File: src/rtl/cosim_chan_bridge_if.sv
// Stream-side bundle of the co-simulation bridge: monitored inputs, export event stream,
// import command stream and driven outputs.
interface cosim_chan_bridge_if #(
  parameter int CHANNELS = 4,
  parameter int WIDTH    = 32,
  parameter int CNT_W    = 16
);
  localparam int CW = $clog2(CHANNELS);

  logic [CHANNELS*WIDTH-1:0] mon_data;
  logic                      exp_valid;
  logic                      exp_ready;
  logic [CW-1:0]             exp_chan;
  logic [WIDTH-1:0]          exp_data;
  logic [CNT_W-1:0]          exp_time;
  logic                      exp_overflow;
  logic                      imp_valid;
  logic                      imp_ready;
  logic [CW-1:0]             imp_chan;
  logic [WIDTH-1:0]          imp_data;
  logic [CNT_W-1:0]          imp_delay;
  logic                      imp_err;
  logic [CHANNELS*WIDTH-1:0] drv_data;
  logic [CHANNELS-1:0]       drv_update;

  modport master (
    input  mon_data, exp_ready, imp_valid, imp_chan, imp_data, imp_delay,
    output exp_valid, exp_chan, exp_data, exp_time, exp_overflow,
    output imp_ready, imp_err, drv_data, drv_update
  );

  modport slave (
    output mon_data, exp_ready, imp_valid, imp_chan, imp_data, imp_delay,
    input  exp_valid, exp_chan, exp_data, exp_time, exp_overflow,
    input  imp_ready, imp_err, drv_data, drv_update
  );
endinterface

File: src/rtl/cosim_chan_bridge.sv
// Co-simulation bridge: exports timestamped channel value changes through a show-ahead
// FIFO and applies host import commands to driven channels after a cycle delay.
module cosim_chan_bridge #(
  parameter int CHANNELS = 4,
  parameter int WIDTH    = 32,
  parameter int DEPTH    = 8,
  parameter int CNT_W    = 16
) (
  input  logic                clk,
  input  logic                rst_n,
  cosim_chan_bridge_if.master bus
);
  localparam int CW = $clog2(CHANNELS);
  localparam int AW = $clog2(DEPTH);
  localparam int EW = CW + WIDTH + CNT_W;

  typedef enum logic [0:0] {ST_IDLE = 1'b0, ST_WAIT = 1'b1} imp_state_t;

  logic [CNT_W-1:0]          tcnt_r;
  logic                      init_r;
  logic [CHANNELS*WIDTH-1:0] prev_r;
  logic [CHANNELS-1:0]       pending_r;
  logic [CW-1:0]             rr_ptr_r;
  logic                      overflow_r;
  logic [CHANNELS-1:0]       changed_s;
  logic [CHANNELS-1:0]       grant_s;
  logic                      grant_any_s;
  logic [CW-1:0]             grant_idx_s;
  logic [CW-1:0]             cand_s;
  logic [CW-1:0]             rr_next_s;
  logic [WIDTH-1:0]          sel_data_s;

  logic [EW-1:0]             mem_r [DEPTH];
  logic [AW-1:0]             wr_ptr_r;
  logic [AW-1:0]             rd_ptr_r;
  logic [AW:0]               count_r;
  logic                      full_s;
  logic                      valid_s;
  logic                      pop_s;
  logic [EW-1:0]             head_s;

  imp_state_t                state_r;
  imp_state_t                state_next_s;
  logic [CW-1:0]             chan_r;
  logic [WIDTH-1:0]          data_r;
  logic [CNT_W-1:0]          cnt_r;
  logic                      imp_ready_s;
  logic                      accept_s;
  logic                      fire_s;
  logic                      chan_ok_s;
  logic [CHANNELS*WIDTH-1:0] drv_data_r;
  logic [CHANNELS-1:0]       drv_update_r;
  logic                      imp_err_r;

  assign full_s    = (count_r == (AW+1)'(DEPTH));
  assign valid_s   = (count_r != '0);
  assign pop_s     = valid_s & bus.exp_ready;
  assign head_s    = mem_r[rd_ptr_r];
  assign chan_ok_s = (int'(chan_r) < CHANNELS);

  // Per-channel change detection against the previous edge's sample
  always_comb begin
    changed_s = '0;
    for (int i = 0; i < CHANNELS; i++) begin
      if (bus.mon_data[i*WIDTH +: WIDTH] != prev_r[i*WIDTH +: WIDTH]) begin
        changed_s[i] = 1'b1;
      end else begin
        changed_s[i] = 1'b0;
      end
    end
  end

  // Round-robin pick of the first pending channel at or after rr_ptr, only when FIFO has room
  always_comb begin
    grant_any_s = 1'b0;
    grant_idx_s = '0;
    cand_s      = '0;
    grant_s     = '0;
    sel_data_s  = '0;
    for (int k = 0; k < CHANNELS; k++) begin
      cand_s = CW'((int'(rr_ptr_r) + k) % CHANNELS);
      if (!grant_any_s && !full_s && pending_r[cand_s]) begin
        grant_any_s = 1'b1;
        grant_idx_s = cand_s;
      end else begin
        grant_any_s = grant_any_s;
      end
    end
    if (grant_any_s) begin
      grant_s[grant_idx_s] = 1'b1;
    end else begin
      grant_s = '0;
    end
    for (int i = 0; i < CHANNELS; i++) begin
      if (CW'(i) == grant_idx_s) begin
        sel_data_s = bus.mon_data[i*WIDTH +: WIDTH];
      end else begin
        sel_data_s = sel_data_s;
      end
    end
    rr_next_s = CW'((int'(grant_idx_s) + 1) % CHANNELS);
  end

  // Timestamp, pending set and sticky overflow; the first edge after reset only seeds prev
  always_ff @(posedge clk or negedge rst_n) begin
    if (!rst_n) begin
      tcnt_r     <= '0;
      init_r     <= 1'b1;
      prev_r     <= '0;
      pending_r  <= '0;
      rr_ptr_r   <= '0;
      overflow_r <= 1'b0;
    end else begin
      tcnt_r <= tcnt_r + CNT_W'(1);
      prev_r <= bus.mon_data;
      if (init_r) begin
        init_r    <= 1'b0;
        pending_r <= '1;
      end else begin
        pending_r <= (pending_r | changed_s) & ~grant_s;
        if (grant_any_s) rr_ptr_r <= rr_next_s;
        if (|(changed_s & pending_r & ~grant_s)) overflow_r <= 1'b1;
      end
    end
  end

  // Export event FIFO; entries hold {chan, value, pre-edge timestamp}
  always_ff @(posedge clk or negedge rst_n) begin
    if (!rst_n) begin
      for (int i = 0; i < DEPTH; i++) mem_r[i] <= '0;
      wr_ptr_r <= '0;
      rd_ptr_r <= '0;
      count_r  <= '0;
    end else begin
      if (grant_any_s) begin
        mem_r[wr_ptr_r] <= {grant_idx_s, sel_data_s, tcnt_r};
        wr_ptr_r        <= wr_ptr_r + AW'(1);
      end
      if (pop_s) rd_ptr_r <= rd_ptr_r + AW'(1);
      case ({grant_any_s, pop_s})
        2'b10:   count_r <= count_r + (AW+1)'(1);
        2'b01:   count_r <= count_r - (AW+1)'(1);
        default: count_r <= count_r;
      endcase
    end
  end

  // Import FSM state register
  always_ff @(posedge clk or negedge rst_n) begin
    if (!rst_n) begin
      state_r <= ST_IDLE;
    end else begin
      state_r <= state_next_s;
    end
  end

  // Import FSM next state
  always_comb begin
    state_next_s = state_r;
    case (state_r)
      ST_IDLE: begin
        if (bus.imp_valid) state_next_s = ST_WAIT;
        else               state_next_s = ST_IDLE;
      end
      ST_WAIT: begin
        if (cnt_r == '0) state_next_s = ST_IDLE;
        else             state_next_s = ST_WAIT;
      end
      default: state_next_s = ST_IDLE;
    endcase
  end

  // Import FSM outputs: accept in IDLE, fire when the delay has run out
  always_comb begin
    imp_ready_s = 1'b0;
    accept_s    = 1'b0;
    fire_s      = 1'b0;
    case (state_r)
      ST_IDLE: begin
        imp_ready_s = 1'b1;
        accept_s    = bus.imp_valid;
      end
      ST_WAIT: begin
        if (cnt_r == '0) fire_s = 1'b1;
        else             fire_s = 1'b0;
      end
      default: begin
        imp_ready_s = 1'b0;
        fire_s      = 1'b0;
      end
    endcase
  end

  // Command latch, delay countdown and driven-channel write
  always_ff @(posedge clk or negedge rst_n) begin
    if (!rst_n) begin
      chan_r       <= '0;
      data_r       <= '0;
      cnt_r        <= '0;
      drv_data_r   <= '0;
      drv_update_r <= '0;
      imp_err_r    <= 1'b0;
    end else begin
      drv_update_r <= '0;
      if (accept_s) begin
        chan_r <= bus.imp_chan;
        data_r <= bus.imp_data;
        cnt_r  <= bus.imp_delay;
      end else if (state_r == ST_WAIT && !fire_s) begin
        cnt_r <= cnt_r - CNT_W'(1);
      end
      if (fire_s) begin
        if (chan_ok_s) begin
          for (int i = 0; i < CHANNELS; i++) begin
            if (CW'(i) == chan_r) begin
              drv_data_r[i*WIDTH +: WIDTH] <= data_r;
              drv_update_r[i]              <= 1'b1;
            end
          end
        end else begin
          imp_err_r <= 1'b1;
        end
      end
    end
  end

  assign bus.exp_valid    = valid_s;
  assign bus.exp_chan     = head_s[EW-1 -: CW];
  assign bus.exp_data     = head_s[CNT_W +: WIDTH];
  assign bus.exp_time     = head_s[CNT_W-1:0];
  assign bus.exp_overflow = overflow_r;
  assign bus.imp_ready    = imp_ready_s;
  assign bus.imp_err      = imp_err_r;
  assign bus.drv_data     = drv_data_r;
  assign bus.drv_update   = drv_update_r;
endmodule
File: src/flat_wrapper.sv
// flat-port wrapper written by rule: the top's interface ports become plain ports
module cosim_chan_bridge_flat 
#(
  parameter int CHANNELS = 4,
  parameter int WIDTH    = 32,
  parameter int DEPTH    = 8,
  parameter int CNT_W    = 16
)
  (clk, rst_n, bus_mon_data, bus_exp_ready, bus_imp_valid, bus_imp_chan, bus_imp_data, bus_imp_delay, bus_exp_valid, bus_exp_chan, bus_exp_data, bus_exp_time, bus_exp_overflow, bus_imp_ready, bus_imp_err, bus_drv_data, bus_drv_update);
  cosim_chan_bridge_if #(.CHANNELS(CHANNELS), .WIDTH(WIDTH), .CNT_W(CNT_W)) bus_i ();
  input  logic clk;
  input  logic rst_n;
  input wire logic [$bits(bus_i.mon_data)-1:0] bus_mon_data;
  input wire logic [$bits(bus_i.exp_ready)-1:0] bus_exp_ready;
  input wire logic [$bits(bus_i.imp_valid)-1:0] bus_imp_valid;
  input wire logic [$bits(bus_i.imp_chan)-1:0] bus_imp_chan;
  input wire logic [$bits(bus_i.imp_data)-1:0] bus_imp_data;
  input wire logic [$bits(bus_i.imp_delay)-1:0] bus_imp_delay;
  output wire logic [$bits(bus_i.exp_valid)-1:0] bus_exp_valid;
  output wire logic [$bits(bus_i.exp_chan)-1:0] bus_exp_chan;
  output wire logic [$bits(bus_i.exp_data)-1:0] bus_exp_data;
  output wire logic [$bits(bus_i.exp_time)-1:0] bus_exp_time;
  output wire logic [$bits(bus_i.exp_overflow)-1:0] bus_exp_overflow;
  output wire logic [$bits(bus_i.imp_ready)-1:0] bus_imp_ready;
  output wire logic [$bits(bus_i.imp_err)-1:0] bus_imp_err;
  output wire logic [$bits(bus_i.drv_data)-1:0] bus_drv_data;
  output wire logic [$bits(bus_i.drv_update)-1:0] bus_drv_update;
  assign bus_i.mon_data = bus_mon_data;
  assign bus_i.exp_ready = bus_exp_ready;
  assign bus_i.imp_valid = bus_imp_valid;
  assign bus_i.imp_chan = bus_imp_chan;
  assign bus_i.imp_data = bus_imp_data;
  assign bus_i.imp_delay = bus_imp_delay;
  assign bus_exp_valid = bus_i.exp_valid;
  assign bus_exp_chan = bus_i.exp_chan;
  assign bus_exp_data = bus_i.exp_data;
  assign bus_exp_time = bus_i.exp_time;
  assign bus_exp_overflow = bus_i.exp_overflow;
  assign bus_imp_ready = bus_i.imp_ready;
  assign bus_imp_err = bus_i.imp_err;
  assign bus_drv_data = bus_i.drv_data;
  assign bus_drv_update = bus_i.drv_update;
  cosim_chan_bridge #(.CHANNELS(CHANNELS), .WIDTH(WIDTH), .DEPTH(DEPTH), .CNT_W(CNT_W)) u_core (.clk(clk), .rst_n(rst_n), .bus(bus_i));
endmodule
File: config.mk
export PLATFORM = ihp-sg13g2
export DESIGN_NAME = cosim_chan_bridge_flat
export DESIGN_NICKNAME = d
export VERILOG_FILES = /design/src/rtl/cosim_chan_bridge_if.sv /design/src/rtl/cosim_chan_bridge.sv /design/src/flat_wrapper.sv
export SDC_FILE = /design/constraint.sdc
export NUM_CORES = 1
export LEC_CHECK = 0
export BUFFER_PORTS_ARGS = -buffer_cell sg13g2_buf_2
export CAP_MARGIN = 20
export CORE_MARGIN = 24
export CORE_UTILIZATION = 52
export CTS_CLUSTER_DIAMETER = 30
export CTS_CLUSTER_SIZE = 6
export DETAILED_ROUTE_END_ITERATION = 12
export PLACE_DENSITY = 0.85
export SYNTH_ARGS = -nofsm -noshare
export SYNTH_HDL_FRONTEND = slang
export SYNTH_SLANG_ARGS = --single-unit
File: constraint.sdc
create_clock -name clk -period 1.8 [get_ports clk]
set_clock_uncertainty 0.05 [all_clocks]
set_input_delay 0.54 -clock clk [delete_from_list [all_inputs] [get_ports clk]]
set_output_delay 0.54 -clock clk [all_outputs]
set_load 0.01 [all_outputs]
==> results_dict.tcl, run 1 <==
set metrics [dict create \
    seqPwrFrac_pct 37.9 \
    wire_per_inst_um 49.0 \
    drt_iter0_drc 2147 \
    cp.required_ps 1210 \
    rr_startpoint "u_core.cnt_r[2]$_DFFE_PN0P_" \
    path_clk_slew_ps 20 \
    switching_share_pct 24.2 \
    power_frac_comb_pct 26.4 \
    grt_max_degree 17 \
    clock_sinks 745 \
    ys_seq_area_share_pct 61.1 \
    worstSetupStartpointType "flop" \
    stdcell_count 3188 \
    h-tree-depth 5 \
    numCtsBuffers 228 \
    path_max_fanout 8 \
    hold-worst-slack_ps 193 \
    synth_nets 2343 \
    rr_worst_depth 10 \
    layout_setup_ws_ps -208 \
    clock.fmax_mhz 498 \
    p_int_mw 60.5 \
    grt_usage_pct 13.0 \
    ant_nets 0 \
    die_w_um 387 \
    crit_top_cell "buf_8" \
    pin_count 368 \
    crit_path_cell_trace "buf_8 > buf_16 > buf_8 > mux4_1 > mux2_1 > buf_2" \
    grt_overflow 0 \
    avgSynthCellArea_um2 27.6 \
    initial_core_util_pct 53.0 \
    drc 0 \
    clkLatencyLatePin_ps 410 \
    num_antenna_cells 0 \
    ys_types 40 \
    r2r_slack_ps -120 \
    globalplace.congestion 0.575 \
    yosys_warnings 1 \
    violations "fanout limit, setup timing" \
    crit_buf_inv 4 \
    worst-setup-path-type "flop to primary output" \
    nWellTaps 0 \
    reg2reg_to "u_core.bus.drv_data[22]$_DFFE_PN0P_" \
    synth_cells 2161 \
    clockPowerShare_pct 35.7 \
    cts_buffer_depth 4 \
    worstHoldStart "bus_mon_data[43]" \
    run_status "finished, violations left" \
    max-vdd-ir-drop_v 0.0106 \
    min_to "u_core.prev_r[43]$_DFF_PN0_" \
    grt_antenna_before_repair 1 \
    root_buffer "buf_16" \
    cp_slowest_cell "mux4_1" \
    hold_path_class "primary input to flop" \
    dieArea_um2 150000 \
    vias 23800 \
    fin_nets 3231 \
    finalSetupViolations 148 \
    finalHoldViolCount 0 \
    area_growth_pct 33.1 \
    layout.cells.most_common "dfrbpq_1" \
    synthesis.area_um2 59700 \
    dp.cells 2763 \
    rows 88 \
    ctsHoldBuffers 0 \
    grt_setup_unrepaired "true" \
    gr-max-usage-layer "Metal2" \
    timing.final.crit_share_pct 112 \
    ys_ff_latch 745 \
    p_leak_nw 3040 \
    dr.pass1.iters 5 \
    avgViaCountPerCell 7.46 \
    min_path_cells 1 \
    power_density_nw_per_um2 1000 \
    die_h_um 387 \
    dp_hpwl_mm 96.0 \
    grt_first_pass_wirelength_mm 218 \
    core_um2 113000 \
    cp_slowest_stage_delay_ps 230 \
    endpoint_kind "primary output" \
    cp_top_family "buffers and inverters" \
    drive_above_1_share_pct 31.4 \
    pre_cts_slack_ps -187 \
    drt_wl_total_mm 156 \
    min_period_ps 2010 \
    worstPathArrival_ps 1420 \
    io_buffers 366 \
    metal3_usage_pct 18.0 \
    layout_common_cells "dfrbpq_1, mux2_1, buf_2" \
    metal4_usage_pct 1.06 \
    p_sw_mw 19.3 \
    drv_fanout 1 \
    cts_tree "built" \
    grt_pass1_vias 24100 \
    ys.flop_type "dfrbpq_1" \
    maxCapViolCount 0 \
    slew-limit-headroom_pct 84.6 \
    use_metal2_pct 34.6 \
    tightest_slew_ps 385 \
    finalMaxSlewViolations 0 \
]
flip-flops by register name, summed over array words and instances, names as in the netlist, 3 cells and up:
name                   count
u_core.mem_r             400
u_core.bus.drv_data      128
u_core.prev_r            128
u_core.data_r             32
u_core.cnt_r              16
u_core.tcnt_r             16
u_core.bus.drv_update      4
u_core.count_r             4
u_core.pending_r           4
u_core.rd_ptr_r            3
u_core.wr_ptr_r            3
Yosys cell counts (2+ instances only):
cell,number,area (um^2)
xor2_1,72,1050
nand4_1,26,283
inv_2,2,14.5
mux4_1,132,5030
mux2_1,570,10300
and2_1,9,81.6
nor4_1,23,250
a21o_1,2,25.4
or3_2,3,43.5
inv_1,17,92.5
a21oi_1,24,218
o21ai_1,64,581
buf_2,63,572
nand3b_1,2,25.4
nand3_1,13,118
nor3_1,17,154
nor2_1,21,152
nand2_1,57,414
buf_1,123,893
dfrbpq_1,745,36500
and3_1,2,25.4
nor2b_1,11,99.8
buf_8,25,590
mux2_2,16,319
xnor2_1,83,1200
or2_1,2,18.1
buf_16,4,181
a22oi_1,5,54.2
buf_4,11,160
nor4_2,3,65.3
nand2b_1,5,45.4
kinds of logic (layout without fill, tap and decap cells):
kind of cell	Yosys count	in the layout	synth area share, %
other	2	2	0.0243
DFF	745	745	61.1
buffers and inverters	246	1273	4.21
and+or+nand+nor	199	199	3.08
muxes	718	718	26.3
AOI/OAI and AO/OA	96	96	1.49
xor gates and xnor gates	155	155	3.77
worst reg2reg max path, stage by stage, from the launching register on:
cell and delay (ps):
dfrbpq_2 200, nor3_2 140, nand4_1 190, or3_2 250, buf_2 100, nor4_2 140
and2_2 160, nor2b_2 150, buf_8 140, buf_16 90, mux2_2 180
stage by stage:
step           total power, mW  util [%]  TNS, ps  instance area, um^2
6_report                  79.8      70.6   -12860                79500
5_1_grt                   81.7      70.6   -31380                79500
4_1_cts                   78.3      69.5    -9460                78200
3_5_place_dp              48.5      58.0    -3380                65300
3_3_place_gp              47.8      58.0     -412                65300
2_1_floorplan             41.9         -    -2350                59700
area by class of cell:
class / count / area (um^2)
repair buffers: 884 / 9870
fillers: 3844 / 33100
tie cells: 2 / 14.5
multi-input cells: 1168 / 20800
clock inverters: 107 / 758
inverters: 20 / 122
flip-flops and latches: 745 / 36500
clock buffers: 262 / 11400
power groups by stage:
stage / combinational [mW] / clock, mW / sequential (mW)
final: 21.1 / 28.5 / 30.2
after global routing: 22.1 / 29.2 / 30.5
after CTS: 20.1 / 28.2 / 30.0
after detailed placement: 18.6 / 0 / 29.9
after global placement: 18.2 / 0 / 29.6
after floorplan: 12.8 / 0 / 29.1
layer usage:
metal,part of all wire [%],wire length [um]
Metal2,55,86200
Metal3,38,59900
Metal4,6.4,10000
Metal5,0.064,100
timing repair:
item	CTS	global route
setup endpoints to repair	423	309
setup buffers	20	36
pin swaps	6	15
resized for setup	73	106
worst max-delay path by stage:
stage / cells past startpoint / startpoint / slack, ps / end
after floorplan: 5 / u_core.rd_ptr_r[0]$_DFFE_PN0P_ / -50 / bus_exp_chan[1]
after global placement: 9 / bus_mon_data[86] / -180 / u_core.bus.exp_overflow$_DFFE_PN0P_
after detailed placement: 9 / bus_mon_data[84] / -190 / u_core.bus.exp_overflow$_DFFE_PN0P_
after CTS: 6 / u_core.rd_ptr_r[0]$_DFFE_PN0P_ / -240 / bus_exp_data[5]
after global routing: 6 / u_core.rd_ptr_r[0]$_DFFE_PN0P_ / -280 / bus_exp_data[7]
final: 6 / u_core.rd_ptr_r[0]$_DFFE_PN0P_ / -210 / bus_exp_data[5]
No activity file was read; power rests on OpenSTA's default activity.
==> inputs of run 2 (changes only) <==
--- a/config.mk
+++ b/config.mk
@@ -12,7 +12,7 @@
 export CTS_CLUSTER_DIAMETER = 30
 export CTS_CLUSTER_SIZE = 6
 export DETAILED_ROUTE_END_ITERATION = 12
-export PLACE_DENSITY = 0.85
+export PLACE_DENSITY = 0.77
 export SYNTH_ARGS = -nofsm -noshare
 export SYNTH_HDL_FRONTEND = slang
 export SYNTH_SLANG_ARGS = --single-unit
==> run 2 against run 1 <==
Utilization rose by 0.22 points. Critical path depth stayed put. Clock power barely moved. Global-route usage fell by 1.7 points. Largest power group unchanged. Cell area up 0.31%. Sequential share of layout area decreased by 0.15 points. Setup slack improved by 10 ps. The run still ends with fanout limit, setup timing unresolved. First-iteration DRC count shrank 44%. Via count shrank 9.7%.
==> results_dict.tcl, run 2 (same netlist as run 1, synthesis figures left out) <==
set metrics [dict create \
    worstPathArrival_ps 1410 \
    tightest_slew_ps 372 \
    p_sw_mw 17.8 \
    dp_hpwl_mm 94.0 \
    drc 0 \
    drt_iter0_drc 1195 \
    fin_util_pct 70.8 \
    maxCapViolCount 0 \
    drv_fanout 1 \
    total_power_mw 79.6 \
    path_max_fanout 6 \
    rows 88 \
    violations "fanout limit, setup timing" \
    power_density_nw_per_um2 998 \
    wire_per_inst_um 42.7 \
    switching_share_pct 22.4 \
    cts_tree "built" \
    drt_wl_total_mm 135 \
    regMostFlops "u_core.mem_r" \
    initial_core_util_pct 53.0 \
    die_w_um 387 \
    grt_setup_unrepaired "true" \
    power_frac_comb_pct 26.6 \
    stdcell_count 3156 \
    grt_max_degree 17 \
    worstSetupStartpointType "flop" \
    ant_nets 0 \
    fin_nets 3197 \
    p_int_mw 61.8 \
    path_clk_slew_ps 20 \
    h-tree-depth 5 \
    clkLatencyLatePin_ps 410 \
    finalSetupViolations 50 \
    worst-setup-path-type "flop to primary output" \
    max-vdd-ir-drop_v 0.0151 \
    grt_antenna_before_repair 0 \
    vias 21500 \
    multiInputGateArea_um2 20800 \
    layout.cells.most_common "dfrbpq_1" \
    globalplace.congestion 0.582 \
    min_period_ps 2000 \
    dieArea_um2 150000 \
    drive_above_1_share_pct 31.4 \
    hold_path_class "primary input to flop" \
    dp.cells 2746 \
    grt_first_pass_wirelength_mm 193 \
    ctsHoldBuffers 0 \
    fillers 4060 \
    grt_overflow 0 \
    nWellTaps 0 \
    timing.final.crit_share_pct 111 \
    endpoint_kind "primary output" \
    clockPowerShare_pct 35.8 \
    core_um2 113000 \
    slew-limit-headroom_pct 85.2 \
    seqPwrFrac_pct 37.6 \
    run_status "finished, violations left" \
    finalHoldViolCount 0 \
    largest_reg_flops 400 \
    seqCellArea_um2 36500 \
    finalSetupTns_ps -6920 \
    grt_pass1_vias 23100 \
    root_buffer "buf_16" \
    layout_setup_ws_ps -198 \
    dr.pass1.iters 5 \
    hold-worst-slack_ps 190 \
    layout_common_cells "dfrbpq_1, mux2_1, buf_2" \
    io_buffers 366 \
    num_antenna_cells 0 \
    clock_sinks 745 \
    die_h_um 387 \
    p_leak_nw 2990 \
    numCtsBuffers 236 \
    grt_usage_pct 11.3 \
    clock.fmax_mhz 501 \
    area_growth_pct 33.5 \
    pin_count 368 \
    cts_buffer_depth 4 \
    finalMaxSlewViolations 0 \
    avgViaCountPerCell 6.81 \
    cp.required_ps 1210 \
]
[run 2: final cells by class]
type	instances	share of cell area, %
Clock buffer	274	14.7
Clock inverter	105	0.874
Inverter	20	0.148
Multi-Input combinational cell	1168	26.0
Sequential cell	745	45.8
Tie cell	2	0.0182
Timing Repair Buffer	842	12.4
[run 2: per-stage QoR]
step	worst slack (ps)	instance area (um^2)
after floorplan	-47.2	59700
after global placement	-290	66000
after detailed placement	-276	66000
after CTS	-242	79100
after global routing	-293	79700
final	-198	79700
[run 2: path summary, 6_finish.rpt]
path                                           startpoint  cells past startpoint  slack [ps]                                 end
setup / recovery           u_core.rd_ptr_r[0]$_DFFE_PN0P_                      6        -200                     bus_exp_data[5]
hold / removal                           bus_mon_data[41]                      1         190         u_core.prev_r[41]$_DFF_PN0_
setup reg to reg              u_core.cnt_r[2]$_DFFE_PN0P_                      9          70  u_core.bus.drv_data[8]$_DFFE_PN0P_
hold reg to reg                u_core.tcnt_r[4]$_DFF_PN0_                      1         220          u_core.tcnt_r[4]$_DFF_PN0_
max in group asynchronous                           rst_n                      5         620       u_core.mem_r[324]$_DFFE_PN0P_
min in group asynchronous                           rst_n                      2         460       u_core.mem_r[180]$_DFFE_PN0P_
[run 2: worst max-delay path, cell delays in order (launching register included)]
cell      delay (ps)
dfrbpq_2         210
buf_16           100
buf_16            80
buf_16            80
mux4_1           250
mux2_2           180
buf_8             90
[run 2: repair_timing]
| item | in CTS | in global routing |
|---|---|---|
| resized for setup | 69 | 47 |
| gates cloned | 0 | 0 |
| pin swaps | 0 | 11 |
| setup buffers | 10 | 23 |
| endpoints found under the setup margin | 83 | 237 |
[run 2: power by group through the flow]
stage / clock, mW / sequential (mW) / combinational [mW]
2_1_floorplan: 0 / 29.1 / 12.8
5_1_grt: 29.3 / 30.2 / 22.4
3_3_place_gp: 0 / 29.6 / 19.0
3_5_place_dp: 0 / 29.9 / 19.3
6_report: 28.5 / 29.9 / 21.1
4_1_cts: 28.5 / 29.8 / 20.5
[run 2: layer usage]
layer	vias to the layer above	GRT usage, %	wire (um)
Metal3	484	17.7	57200
Metal2	10600	28.4	74000
Metal4	8	0.281	3650
Metal1	10400	-	-
Metal5	-	0	65
==> inputs of run 3 (changes only) <==
--- a/config.mk
+++ b/config.mk
@@ -5,14 +5,15 @@
 export SDC_FILE = /design/constraint.sdc
 export NUM_CORES = 1
 export LEC_CHECK = 0
+export ABC_AREA = 1
 export BUFFER_PORTS_ARGS = -buffer_cell sg13g2_buf_2
 export CAP_MARGIN = 20
 export CORE_MARGIN = 24
-export CORE_UTILIZATION = 52
+export CORE_UTILIZATION = 53
 export CTS_CLUSTER_DIAMETER = 30
 export CTS_CLUSTER_SIZE = 6
 export DETAILED_ROUTE_END_ITERATION = 12
-export PLACE_DENSITY = 0.77
+export PLACE_DENSITY = 0.78
 export SYNTH_ARGS = -nofsm -noshare
 export SYNTH_HDL_FRONTEND = slang
 export SYNTH_SLANG_ARGS = --single-unit
==> run 3 against run 2 <==
The run still ends with fanout limit, setup timing unresolved. Fmax is 19% lower. Highest routed layer unchanged. Critical path type is now flop to flop. Largest power group unchanged. Area after synthesis grew 5.7%. First-iteration DRC count grew to 2.9 times the previous value.
==> results_dict.tcl, run 3 <==
set metrics [dict create \
    ant_nets 0 \
    synth_nets 3692 \
    clock.fmax_mhz 405 \
    largest_reg_flops 400 \
    p_leak_nw 3010 \
    seqCellArea_um2 36500 \
    r2r_slack_ps -670 \
    ys_seq_area_share_pct 57.8 \
    grt_overflow 0 \
    finalMaxSlewViolations 0 \
    ys_types 33 \
    path_clk_slew_ps 20 \
    root_buffer "buf_16" \
    worstSetupStartpointType "flop" \
    wl_metal2_mm 89.5 \
    io_buffers 366 \
    path_max_fanout 8 \
    layout_setup_ws_ps -667 \
    numCtsBuffers 238 \
    multiInputGateArea_um2 23300 \
    endpoint_kind "flop" \
    ys.flop_type "dfrbpq_1" \
    timing.final.crit_share_pct 137 \
    pin_count 368 \
    dieArea_um2 155000 \
    slew-limit-headroom_pct 86.5 \
    clkLatencyLatePin_ps 410 \
    max-vdd-ir-drop_v 0.0822 \
    fin_nets 4697 \
    ctsHoldBuffers 0 \
    violations "fanout limit, setup timing" \
    dr.pass1.iters 5 \
    ys_ff_latch 745 \
    fillers 3977 \
    drc 0 \
    drive_above_1_share_pct 37.8 \
    drt_iter0_drc 3466 \
    num_antenna_cells 0 \
    power_density_nw_per_um2 1040 \
    netlist_top_cells_area "dfrbpq_1, nand2_2, a21oi_1" \
    worstPathArrival_ps 2690 \
    grt_usage_pct 14.9 \
    cts_buffer_depth 4 \
    nWellTaps 0 \
    yosys_warnings 1 \
    drt_wl_total_mm 191 \
    grt_max_degree 17 \
    globalplace.congestion 0.591 \
    synth_cells 3510 \
    avgViaCountPerCell 7.19 \
    hold_path_class "primary input to flop" \
    avgSynthCellArea_um2 18.0 \
    vias 33400 \
    routed-wl-metal4_mm 25.9 \
    post-synth-top-count-cell "dfrbpq_1" \
    min_period_ps 2470 \
    clock_sinks 745 \
    die_w_um 393 \
    synthesis.area_um2 63100 \
    layout.cells.most_common "dfrbpq_1" \
    tightest_slew_ps 339 \
    area_growth_pct 36.4 \
    layout_common_cells "dfrbpq_1, buf_2, nand2_2" \
    yosys.area.top_type "dfrbpq_1" \
    die_h_um 393 \
    initial_core_util_pct 53.8 \
    grt_pass1_vias 32000 \
    netlist.area_leader.share_pct 57.8 \
    core_um2 117000 \
    worst-setup-path-type "flop to flop" \
    h-tree-depth 5 \
    cts_tree "built" \
    grt_setup_unrepaired "true" \
    wire_per_inst_um 41.1 \
    run_status "finished, violations left" \
    finalSetupViolations 583 \
    finalSetupTns_ps -210870 \
    dp_hpwl_mm 108 \
    finalHoldViolCount 0 \
    cp.required_ps 2030 \
    metal3WireLength_mm 74.9 \
    drv_fanout 1 \
    regMostFlops "u_core.mem_r" \
    maxCapViolCount 0 \
    grt_first_pass_wirelength_mm 266 \
    rows 90 \
    pre_cts_slack_ps -393 \
    grt_antenna_before_repair 0 \
    synthTopCellsByCount "dfrbpq_1, nor2_1, a21oi_1" \
]
==> run 3: cell count changes after synthesis, moves of 67 or more <==
cell      delta
a21oi_1    +345
a221oi_1    +75
a22oi_1     +72
inv_1      +174
mux2_1     -504
mux4_1     -132
nand2_1    +272
nand2_2    +359
nand2b_1    +80
nand3_1     +67
nor2_1     +361
o21ai_1    +174
==> run 3: where the power goes <==
part | total, mW | internal [mW] | switching, mW
sequential | 30.6 | 28.5 | 2.16
combinational | 29.8 | 12.8 | 17.0
clock | 28.9 | 20.9 | 7.96
total | 89.4 | 62.2 | 27.1
==> run 3: critical path, cell delays in order, from the launching register on <==
cell,delay (ps)
dfrbpq_2,240
buf_2,120
nand2_2,70
buf_1,90
nand3_1,60
nor2b_1,200
nand3_1,250
nand3_1,160
nand2_2,140
nor2_2,100
buf_2,100
buf_8,90
buf_16,80
nand2_2,60
o21ai_1,100
buf_2,160
nor2_2,70
buf_8,110
a21oi_2,80
==> run 3: final timing paths <==
kind	start	end	cells past startpoint
min in group asynchronous	rst_n	u_core.mem_r[73]$_DFFE_PN0P_	3
worst min register to register	u_core.bus.drv_data[12]$_DFFE_PN0P_	u_core.bus.drv_data[12]$_DFFE_PN0P_	2
worst max-delay path	u_core.rr_ptr_r[0]$_DFFE_PN0P_	u_core.mem_r[76]$_DFFE_PN0P_	18
worst max register to register	u_core.rr_ptr_r[0]$_DFFE_PN0P_	u_core.mem_r[76]$_DFFE_PN0P_	18
worst min-delay path	bus_mon_data[78]	u_core.prev_r[78]$_DFF_PN0_	1
max in group asynchronous	rst_n	u_core.mem_r[393]$_DFFE_PN0P_	6
==> run 3: what timing repair did <==
action / CTS / global route
pin swaps: 107 / 36
setup buffers: 50 / 13
endpoints found under the setup margin: 557 / 612
gates resized for setup: 436 / 84
endpoints found under the hold margin: 0 / 0
==> run 3: stage by stage <==
stage | cells | cell area (um^2) | util [%] | power, mW | hold WS [ps]
global placement | 4217 | 70000 | 59.7 | 50.2 | 221
finish | 4649 | 86100 | 73.4 | 89.4 | 184
CTS | 4638 | 85500 | 72.9 | 85.2 | 96.0
detailed placement | 4222 | 70000 | 59.7 | 50.9 | 222
floorplan | 3510 | 63100 | - | 41.8 | 210
global route | 4649 | 86100 | 73.4 | 91.6 | 104
==> run 3: logic make-up after synthesis <==
family	after synthesis	synth area share, %
simple gates	1320	18.2
compound gates	776	12.1
flops	745	57.8
buf+inv	488	7.36
xor+xnor	113	2.60
mux	66	1.90
other cells	2	0.0230
==> run 3: layout make-up <==
| type | count | area share (%) |
|---|---|---|
| sequential | 745 | 42.4 |
| clock buffer | 273 | 13.6 |
| clock inverter | 101 | 0.784 |
| inverter | 195 | 1.31 |
| multi-input combinational | 2275 | 27.1 |
| tie | 2 | 0.0169 |
| timing repair buffer | 1058 | 14.8 |
==> run 3: layer usage <==
metal / global-route usage (%) / up-vias / part of all wire, %
Metal1: - / 14400 / -
Metal2: 37.3 / 16000 / 47
Metal4: 3.04 / 91 / 14
Metal5: 0.0660 / - / 0.31
Metal3: 21.1 / 2924 / 39
